**src/rtl/scale_pkg.sv**
```systemverilog
// Shared defaults and state encoding for the scaled-sample burst accumulator.
package scale_pkg;

    localparam int DEF_DATA_W = 8;
    localparam int DEF_LEN_W  = 3;
    localparam int DEF_ACC_W  = DEF_DATA_W + DEF_LEN_W;

    typedef enum logic [1:0] {
        IDLE = 2'd0,
        ACC  = 2'd1,
        DONE = 2'd2
    } state_t;

endpackage

```
**src/rtl/scale_acc.sv**
```systemverilog
// Sums a burst of 1..2**LEN_W unsigned scaled samples and presents the total
// with a valid/ready handshake; clr aborts the burst in progress.
module scale_acc
    import scale_pkg::*;
#(
    parameter int DATA_W = DEF_DATA_W,
    parameter int LEN_W  = DEF_LEN_W,
    parameter int ACC_W  = DATA_W + LEN_W
) (
    input  logic              clk,
    input  logic              rst,
    input  logic              clr,
    input  logic [LEN_W-1:0]  len,
    input  logic              in_valid,
    output logic              in_ready,
    input  logic [DATA_W-1:0] in_data,
    output logic              out_valid,
    input  logic              out_ready,
    output logic [ACC_W-1:0]  out_sum,
    output logic [LEN_W:0]    out_cnt
);

    state_t             r_state;
    state_t             w_next;
    logic [ACC_W-1:0]   r_acc;
    logic [LEN_W:0]     r_cnt;
    logic [LEN_W-1:0]   r_len;

    logic               w_accept;
    logic               w_take;
    logic [LEN_W:0]     w_cntInc;
    logic [LEN_W:0]     w_lenP1;
    logic [ACC_W-1:0]   w_dataExt;

    // Handshake flags come from registered state only, never from in_valid/out_ready.
    assign in_ready  = (r_state != DONE);
    assign out_valid = (r_state == DONE);
    assign out_sum   = r_acc;
    assign out_cnt   = r_cnt;

    assign w_accept  = in_valid && in_ready;
    assign w_take    = out_valid && out_ready;
    assign w_cntInc  = r_cnt + (LEN_W+1)'(1);
    assign w_lenP1   = {1'b0, r_len} + (LEN_W+1)'(1);
    assign w_dataExt = ACC_W'(in_data);

    always_ff @(posedge clk or posedge rst) begin
        if (rst) begin
            r_state <= IDLE;
        end else begin
            r_state <= w_next;
        end
    end

    always_comb begin
        w_next = r_state;
        if (clr) begin
            w_next = IDLE;
        end else begin
            case (r_state)
                IDLE: begin
                    if (w_accept) begin
                        w_next = (len == '0) ? DONE : ACC;
                    end
                end
                ACC: begin
                    if (w_accept && (w_cntInc == w_lenP1)) begin
                        w_next = DONE;
                    end
                end
                DONE: begin
                    if (w_take) begin
                        w_next = IDLE;
                    end
                end
                default: w_next = IDLE;
            endcase
        end
    end

    // Burst length is latched on the first sample so later len changes are ignored.
    always_ff @(posedge clk or posedge rst) begin
        if (rst) begin
            r_acc <= '0;
            r_cnt <= '0;
            r_len <= '0;
        end else if (clr) begin
            r_acc <= '0;
            r_cnt <= '0;
        end else begin
            case (r_state)
                IDLE: begin
                    if (w_accept) begin
                        r_len <= len;
                        r_acc <= w_dataExt;
                        r_cnt <= (LEN_W+1)'(1);
                    end
                end
                ACC: begin
                    if (w_accept) begin
                        r_acc <= r_acc + w_dataExt;
                        r_cnt <= w_cntInc;
                    end
                end
                DONE: begin
                    if (w_take) begin
                        r_acc <= '0;
                        r_cnt <= '0;
                    end
                end
                default: begin
                    r_acc <= '0;
                    r_cnt <= '0;
                end
            endcase
        end
    end

endmodule
```
**config.mk**
```make
export PLATFORM = ihp-sg13g2
export DESIGN_NAME = scale_acc
export DESIGN_NICKNAME = d
export VERILOG_FILES = /design/src/rtl/scale_pkg.sv /design/src/rtl/scale_acc.sv
export SDC_FILE = /design/constraint.sdc
export NUM_CORES = 1
export LEC_CHECK = 0
export ABC_CLOCK_PERIOD_IN_PS = 3500
export BUFFER_PORTS_ARGS = -buffer_cell sg13g2_buf_4
export CORE_ASPECT_RATIO = 1.25
export CORE_MARGIN = 20
export CORE_UTILIZATION = 39
export DETAILED_ROUTE_END_ITERATION = 8
export SLEW_MARGIN = 20
export SYNTH_ARGS = -nofsm -noshare
export SYNTH_HDL_FRONTEND = slang
export SYNTH_SLANG_ARGS = --single-unit
```
**constraint.sdc**
```tcl
create_clock -name clk -period 3.5 [get_ports clk]
set_input_delay 0.525 -clock clk [delete_from_list [all_inputs] [get_ports clk]]
set_output_delay 0.525 -clock clk [all_outputs]
set_load 0.02 [all_outputs]
```
== Yosys cells after proc, flatten, opt, wreduce, memory -nomap -nowiden ==
Index checks and enable logic that the tools add are counted.
W data, S select, Z words.
Operators by class
  add/subtract/negate cells: 3
  equality and inequality tests: 8
  mux-type cells: 16
  bitwise logic cells: 1
  reductions and logical operators: 8
Operator list (number)
  $mux W11: 4
  $pmux W11 S3: 1
  $mux W4: 4
  $pmux W4 S3: 1
  $add A11 B8 Y11: 1
  $mux W2: 5
  $ne A3 B3 Y1 const B: 3
  $reduce_and A3 Y1: 3
  $pmux W2 S3: 1
  $add A3 B1 Y4 const B: 1
  $add A4 B1 Y4 const B: 1
  $eq A4 B4 Y1: 1
  $logic_and A1 B1 Y1: 3
  $logic_not A3 Y1: 1
  $ne A3 B2 Y1 const B: 1
  $eq A2 B1 Y1 const B: 1
  $eq A2 B2 Y1 const B: 1
  $logic_not A2 Y1: 1
  $ne A2 B2 Y1 const B: 1
  $not A1 Y1: 1
Storage, ports and cells
  register bits: 20
  input port bits: 16
  output and inout bits: 17

== Longest topological paths before layout ==
Gate-level depths: netlist of the first run.
  depth in word-level cells: 6
  gate-level depth with buffers: 8

== Worst setup path before layout of the first run ==
OpenSTA, ideal clock, no wires.
  path kind: input to register
  from: input port in_data[1]
  to: register r_acc[6], in the netlist out_sum[6]
  library setup time: 0.128 ns
  arrival time: 1.435 ns
  required time: 3.372 ns
  path slack: 1.937 ns
  cell stages on the path: 7
  buffers on the path: 0
  cell sequence: a22oi_1 > o21ai_1 > o21ai_1 > a21oi_2 > o21ai_1 > mux2_1 > o21ai_1
On the way
  word-level cells in the longest chain between the ends: 4
RTL lines
  from (decl): RTL line scale_acc.sv:16  | input logic [DATA_W-1:0] in_data,
  $add A11 B8 Y11: RTL line scale_acc.sv:101  | r_acc <= r_acc + w_dataExt;
  $mux W11: RTL line scale_acc.sv:100  | if (w_accept) begin
  $pmux W11 S3: RTL line scale_acc.sv:91  | case (r_state)
  $mux W11: RTL line scale_acc.sv:87  | end else if (clr) begin
  to (signal assigned): RTL line scale_acc.sv:95  | r_acc <= w_dataExt;
  to (signal assigned): RTL line scale_acc.sv:101
  to (decl): RTL line scale_acc.sv:25  | logic [ACC_W-1:0] r_acc;
Every way passes these cells. The select of a mux whose other input is x is not followed.
A chain may end at the register's enable or synchronous reset.

== Worst setup path in the final report of the first run ==
  from: input port in_data[1]
  to: register r_acc[9], in the netlist out_sum[9]
Same word-level chain as after synthesis.

==> results.toml, run 1 <==
[clocking]
cts_tree = "built"
ctsResizeCount = 0
root_buffer = "buf_4"
clkSinkCount = 20
postCtsSetupBuffers = 0
htreeDepth = 2
clock_latency_ns = 0.19
clockBufferDepth = 2
hold_buffers = 0
cts.reportedPaths.clkPinSlew_ns = 0.04
cts_buffers = 5

[routing]
firstDrtPassIters = 4
routedWlPerCell_um = 22.5
antenna_left = 0
initialDrtViolationCount = 76
drt_wl_total_um = 5490
drt-metal2-wl_um = 3020
routed_via_density = 6.23
route.metal3.wl_um = 2400
wl_metal4_um = 75
drc_errors = 0
vias = 1521

[timing]
fin_skew_ns = 0.00305
max_freq_mhz = 632
worst_slew_pin_slew_ns = 0.349
final-setup-viol-count = 0
fin_setup_tns_ns = 0
finalHoldViolations = 0
max-slew-margin-rel = 0.861
drv_slew = 0
min_period_over_period = 0.452
drv_fanout = 0
fin_crit_ns = 1.58
rsz0062_at_grt = "no"

[finish]
area_growth_pct = 21.9
fin_cells = 244
drive_above_1_share = 0.168
fin_nets = 262
insertedDiodeCount = 0

[place]
dpl.cell_count = 239
hpwlAfterDp_um = 4270
io_buffer_count = 32
place.gp.congestion = 0.499

[synth]
ys_seq_area_frac = 0.365
synth_area_sq_um = 2690
avgSynthCellArea_sq_um = 13.4
synth_mux_area_frac = 0.0540
synth_comb_area_leader = "simple AND/OR/NAND/NOR gates"
synth-seq-cells = 20
synth-simple-area-share = 0.278
synth_compound_area_frac = 0.244
yosysUniqueCellTypes = 27
synth_nets = 216
synth_xor_area_frac = 0.0216
syn_inst = 200
ys_warn_count = 1

[hold_path]
worstHoldPathType = "register to register"

[pwr]
sequentialPowerShare = 0.574
pwr-share-clk = 0.162
switching_share = 0.254
p_switching_uw = 162
irDropWorstVdd_v = 0.00212
pwr-share-comb = 0.263
p_leak_nw = 210
internal-power_uw = 474
power-per-cell-area_nw_per_um2 = 194

[die]
die_area_sq_um = 15200
nWellTaps = 0
die_y_um = 133
start_util = 0.418
row_count = 23
io_pins = 33
core_area_sq_um = 6430
die_w_um = 114

[setup_path]
rr_worst_depth = 7
end_kind = "register"
crit_start = "in_data[1]"
slowest_stage = "o21ai_1"
worst-path-max-fanout = 5
crit_required_ns = 3.56
crit_family = "compound AO/OA/AOI/OAI gates"
arrival_ns = 1.64
crit_top_cell = "o21ai_1"
critPathKind = "primary input to register"
cp.depth = 8
cp-endpoint = "out_sum[9]$_DFFE_PP0P_"
rr_endpoint = "out_sum[9]$_DFFE_PP0P_"
path_cells = "buf_4 > a22oi_1 > o21ai_1 > o21ai_1 > a21oi_2 > o21ai_1 > a21oi_1 > o21ai_1"
reg2reg_from = "out_sum[1]$_DFFE_PP0P_"
worstSetupStartpointType = "primary input"
slowest_delay_ns = 0.22
crit_buf_inv = 1
regToRegSetupSlack_ns = 2.04

[grt]
grt_pass1_vias = 1550
grt_util_all_layers = 0.0533
grt_max_degree = 9
grt_pass1_wl_um = 9120
grt_antenna_before_repair = 0
grt_overflow_total = 0

[job]
max-cap-violations = 0

[run_status]
run_status = "finished, final reports clean"
## area by class of cell
type | instances | area, sq um
fill | 402 | 3150
multi-input combinational | 163 | 1610
sequential | 20 | 980
timing repair buffer | 43 | 544
clock buffer | 5 | 72.6
inverter | 13 | 70.8
## worst min path at each step
stage	startpoint	end	slack, ns	cells after the start
after floorplan	r_len[1]$_DFFE_PP0P_	r_len[1]$_DFFE_PP0P_	0.32	1
after global placement	out_sum[10]$_DFFE_PP0P_	out_sum[10]$_DFFE_PP0P_	0.32	2
after detailed placement	out_sum[10]$_DFFE_PP0P_	out_sum[10]$_DFFE_PP0P_	0.33	2
after CTS	out_sum[10]$_DFFE_PP0P_	out_sum[10]$_DFFE_PP0P_	0.34	2
after global routing	r_len[1]$_DFFE_PP0P_	r_len[1]$_DFFE_PP0P_	0.37	1
final	out_sum[10]$_DFFE_PP0P_	out_sum[10]$_DFFE_PP0P_	0.33	2
## cell usage in the layout (no fill, tap or decap)
cell       n
or4_1      2
and3_1     1
nand3_1    5
a21o_1     3
xnor2_1    3
or2_1      6
dfrbpq_1  20
nand3b_1   4
buf_4     37
buf_1     11
a22oi_1   14
nor2b_1    5
a221oi_1   2
mux2_1     8
nor2_1    18
xor2_1     1
a21oi_1   10
a21oi_2    2
o21ai_1   35
inv_1     13
nand2b_1   5
or2_2      1
nand2_1   18
nor4_1     2
nor2_2     1
and2_1     7
nor3_1     7
nand4_1    3
## synthesized netlist by cell type, drive strengths merged
cell type  instances  area share
a21o               3       0.014
a21oi             12       0.045
a221oi             2       0.011
a22oi             14       0.057
and2               7       0.024
and3               1      0.0047
buf                4       0.011
dfrbpq            20        0.36
inv               13       0.026
mux2               8       0.054
nand2             18       0.049
nand2b             5       0.017
nand3              5       0.017
nand3b             4       0.019
nand4              3       0.012
nor2              19       0.053
nor2b              5       0.017
nor3               7       0.024
nor4               2      0.0081
o21ai             35        0.12
or2                7       0.024
or4                2       0.011
xnor2              3       0.016
xor2               1      0.0054
## registers in the layout (all words and copies together) (netlist names)
register	cells
out_sum	11
out_cnt	4
r_len	3
r_state	2
## power by group through the flow
stage / Sequential, mW / Clock (mW) / Combinational [mW]
detailed placement: 0.369 / 0 / 0.166
CTS: 0.366 / 0.108 / 0.167
floorplan: 0.374 / 0 / 0.100
global placement: 0.369 / 0 / 0.166
finish: 0.365 / 0.103 / 0.167
global route: 0.369 / 0.115 / 0.185
## layer usage
metal,global-route usage,share of wire
Metal4,0,0.014
Metal3,0.0847,0.44
Metal2,0.133,0.55
Metal5,0,0
## stage by stage
step	hold WS (ns)	setup WS, ns	area, sq um	util	total power, mW
after floorplan	0.316	1.94	2690	-	0.475
after global placement	0.323	1.78	3200	0.498	0.535
after detailed placement	0.331	1.73	3200	0.498	0.536
after CTS	0.343	1.93	3270	0.510	0.641
after global routing	0.366	1.82	3270	0.510	0.670
final	0.334	1.92	3270	0.510	0.636
## tightest hold or removal path, delay by kind of cell (launching register included)
family / cells / cell delay (ns)
and+or+nand+nor: 2 / 0.09
DFF: 1 / 0.20
## cells by family after synthesis
group	after synthesis
AO/OA/AOI/OAI	66
multiplexers	8
AND/OR/NAND/NOR	85
buffers and inverters	17
XOR/XNOR	4
flip-flops	20
Note: power is estimated with default switching activity, not from simulation.
==> run 2, diff against run 1 <==
Settings changed: ABC_AREA set to 1, ABC_CLOCK_PERIOD_IN_PS 3500 to 1500.
Clock period 3.5 ns to 1.5 ns, I/O delays scaled along.
==> results.toml, run 2 <==
[clocking]
cts_tree = "built"
cts_buffers = 5
clockBufferDepth = 2
root_buffer = "buf_4"
htreeDepth = 2
clkSinkCount = 20
cts.reportedPaths.clkPinSlew_ns = 0.04
clock_latency_ns = 0.19
hold_buffers = 0

[finish]
fill_cells = 346
layout_commonest_cell = "buf_4"
fin_nets = 241
design_area_sq_um = 2960
drive_above_1_share = 0.224
largest_reg_flops = 11
insertedDiodeCount = 0
area_growth_pct = 25.6
post-route-util = 0.514
final_cell_mix = "37 x buf_4, 29 x nand2_1, 25 x inv_1, 18 x dfrbpq_1, 17 x a21oi_1"
fin_cells = 223

[die]
die_area_sq_um = 13900
core_area_sq_um = 5750
start_util = 0.409
die_y_um = 127
die_w_um = 109
nWellTaps = 0
io_pins = 33
row_count = 22

[pwr]
p_leak_nw = 191
internal-power_mw = 1.20
pwr-share-comb = 0.293
switching_share = 0.273
p_switching_uw = 449
irDropWorstVdd_v = 0.00469
pwr-share-clk = 0.152
power-per-cell-area_nw_per_um2 = 557
p_total_mw = 1.65
sequentialPowerShare = 0.555

[synth]
ys.flop_type = "dfrbpq_1"
ys_warn_count = 1
ys_seq_area_frac = 0.416
synth_top_area_cell = "dfrbpq_1"
synth_nets = 193
yosysUniqueCellTypes = 23
synthTopCellsByCount = "29 x nand2_1, 25 x inv_1, 20 x dfrbpq_1"
synth_top_area_share = 0.416
synth_area_sq_um = 2350
synth-seq-cells = 20
yosysMostFrequentCell = "nand2_1"
synth.area.top_cells = "dfrbpq_1 42%, nand2_1 8.9%, a21oi_1 6.6%"
avgSynthCellArea_sq_um = 13.3
syn_inst = 177

[routing]
routed_via_density = 5.61
antenna_left = 0
firstDrtPassIters = 3
drc_errors = 0
routedWlPerCell_um = 21.2
drt_wl_total_um = 4740
vias = 1252
initialDrtViolationCount = 52

[grt]
grt_max_degree = 9
grt_antenna_before_repair = 0
grt_util_all_layers = 0.0513
grt_pass1_wl_um = 7880
grt_overflow_total = 0
grt_pass1_vias = 1271

[setup_path]
slowest_stage = "dfrbpq_2"
crit_required_ns = 1.57
cp-endpoint = "out_sum[10]$_DFFE_PP0P_"
regToRegSetupSlack_ns = 0.15
rr_endpoint = "out_sum[10]$_DFFE_PP0P_"
reg2reg_from = "out_sum[0]$_DFFE_PP0P_"
path_cells = "nand2_2 > o21ai_1 > nand2_2 > nand2_2 > nand2_2 > nand2_2 > nand3_1 > nand2_2 > nand3_1 > nand2_2 > nand3_1 > nand2b_1 > nor2b_2"
critPathKind = "register to register"
crit_start = "out_sum[0]$_DFFE_PP0P_"
worst-path-max-fanout = 6
end_kind = "register"
arrival_ns = 1.42
rr_worst_depth = 13
crit_top_cell = "nand2_2"
worstSetupStartpointType = "register"
slowest_delay_ns = 0.21

[timing]
fin_setup_tns_ns = 0
final-setup-viol-count = 0
finalHoldViolations = 0
min_period_over_period = 0.900
fin_crit_ns = 1.35
max_freq_mhz = 741
max-slew-margin-rel = 0.902
fin_skew_ns = 0.00509
drv_fanout = 0
drv_slew = 0
setup_slack_ns = 0.150
worst_slew_pin_slew_ns = 0.245
holdWs_ns = 0.214
rsz0062_at_grt = "no"

[place]
dpl_cell_area_sq_um = 2860
dpl.cell_count = 216
place.gp.congestion = 0.511
pre_cts_ws_ns = 0.0427
hpwlAfterDp_um = 3790
io_buffer_count = 32

[run_status]
run_status = "finished, final reports clean"

[hold_path]
worstHoldPathType = "primary input to register"

[job]
max-cap-violations = 0
## run 2: changes by cell type after synthesis, moves of 8 or more
| cell | delta |
|---|---|
| inv_1 | +12 |
| a22oi_1 | -8 |
| nand2_1 | +11 |
| nand3_1 | +9 |
| o21ai_1 | -22 |
## run 2: layout make-up
cell class                 instances  area (sq um)  share of cell area
sequential                        20           983               0.333
timing repair buffer              43           548               0.185
multi-input combinational        130          1220               0.411
clock buffer                       5          72.6              0.0246
inverter                          25           136              0.0460
## run 2: power groups by stage
| stage | clock (mW) | combinational [mW] | sequential (mW) |
|---|---|---|---|
| detailed placement | 0 | 0.481 | 0.921 |
| global route | 0.275 | 0.542 | 0.925 |
| global placement | 0 | 0.476 | 0.918 |
| CTS | 0.256 | 0.485 | 0.913 |
| finish | 0.251 | 0.483 | 0.913 |
| floorplan | 0 | 0.277 | 0.939 |
## run 2: repair_timing
item	CTS	global route
endpoints found under the setup margin	0	3
setup buffers	0	2
resized for setup	0	2
## run 2: worst min-delay path by stage
stage / endpoint / slack, ns / startpoint / cells after the start
global route: r_len[2]$_DFFE_PP0P_ / 0.22 / len[2] / 3
CTS: r_len[2]$_DFFE_PP0P_ / 0.21 / len[2] / 3
finish: r_len[2]$_DFFE_PP0P_ / 0.21 / len[2] / 3
global placement: r_len[2]$_DFFE_PP0P_ / 0.30 / r_len[2]$_DFFE_PP0P_ / 2
floorplan: r_len[2]$_DFFE_PP0P_ / 0.28 / r_len[2]$_DFFE_PP0P_ / 2
detailed placement: r_len[2]$_DFFE_PP0P_ / 0.30 / r_len[2]$_DFFE_PP0P_ / 2
## run 2: cell families (layout without fill, tap and decap cells)
group           after synthesis  in the layout  synth area share
flops                        20             20             0.416
compound gates               38             38             0.154
xor+xnor                      7              7            0.0432
buf+inv                      27             73            0.0671
mux                           3              3            0.0231
simple gates                 82             82             0.296
## run 2: critical path, delay by kind of cell, from the launching register on
family | cells | cell delay, ns
AO/OA/AOI/OAI | 1 | 0.14
AND/OR/NAND/NOR | 12 | 0.88
flip-flops | 1 | 0.21
## run 2: layer usage
| metal | GRT usage | vias up | part of all wire | wire length [um] |
|---|---|---|---|---|
| Metal3 | 0.0763 | 13 | 0.42 | 2010 |
| Metal4 | 0 | 0 | 0.014 | 67 |
| Metal5 | 0 | - | 0 | 0 |
| Metal1 | - | 695 | - | - |
| Metal2 | 0.138 | 544 | 0.56 | 2660 |
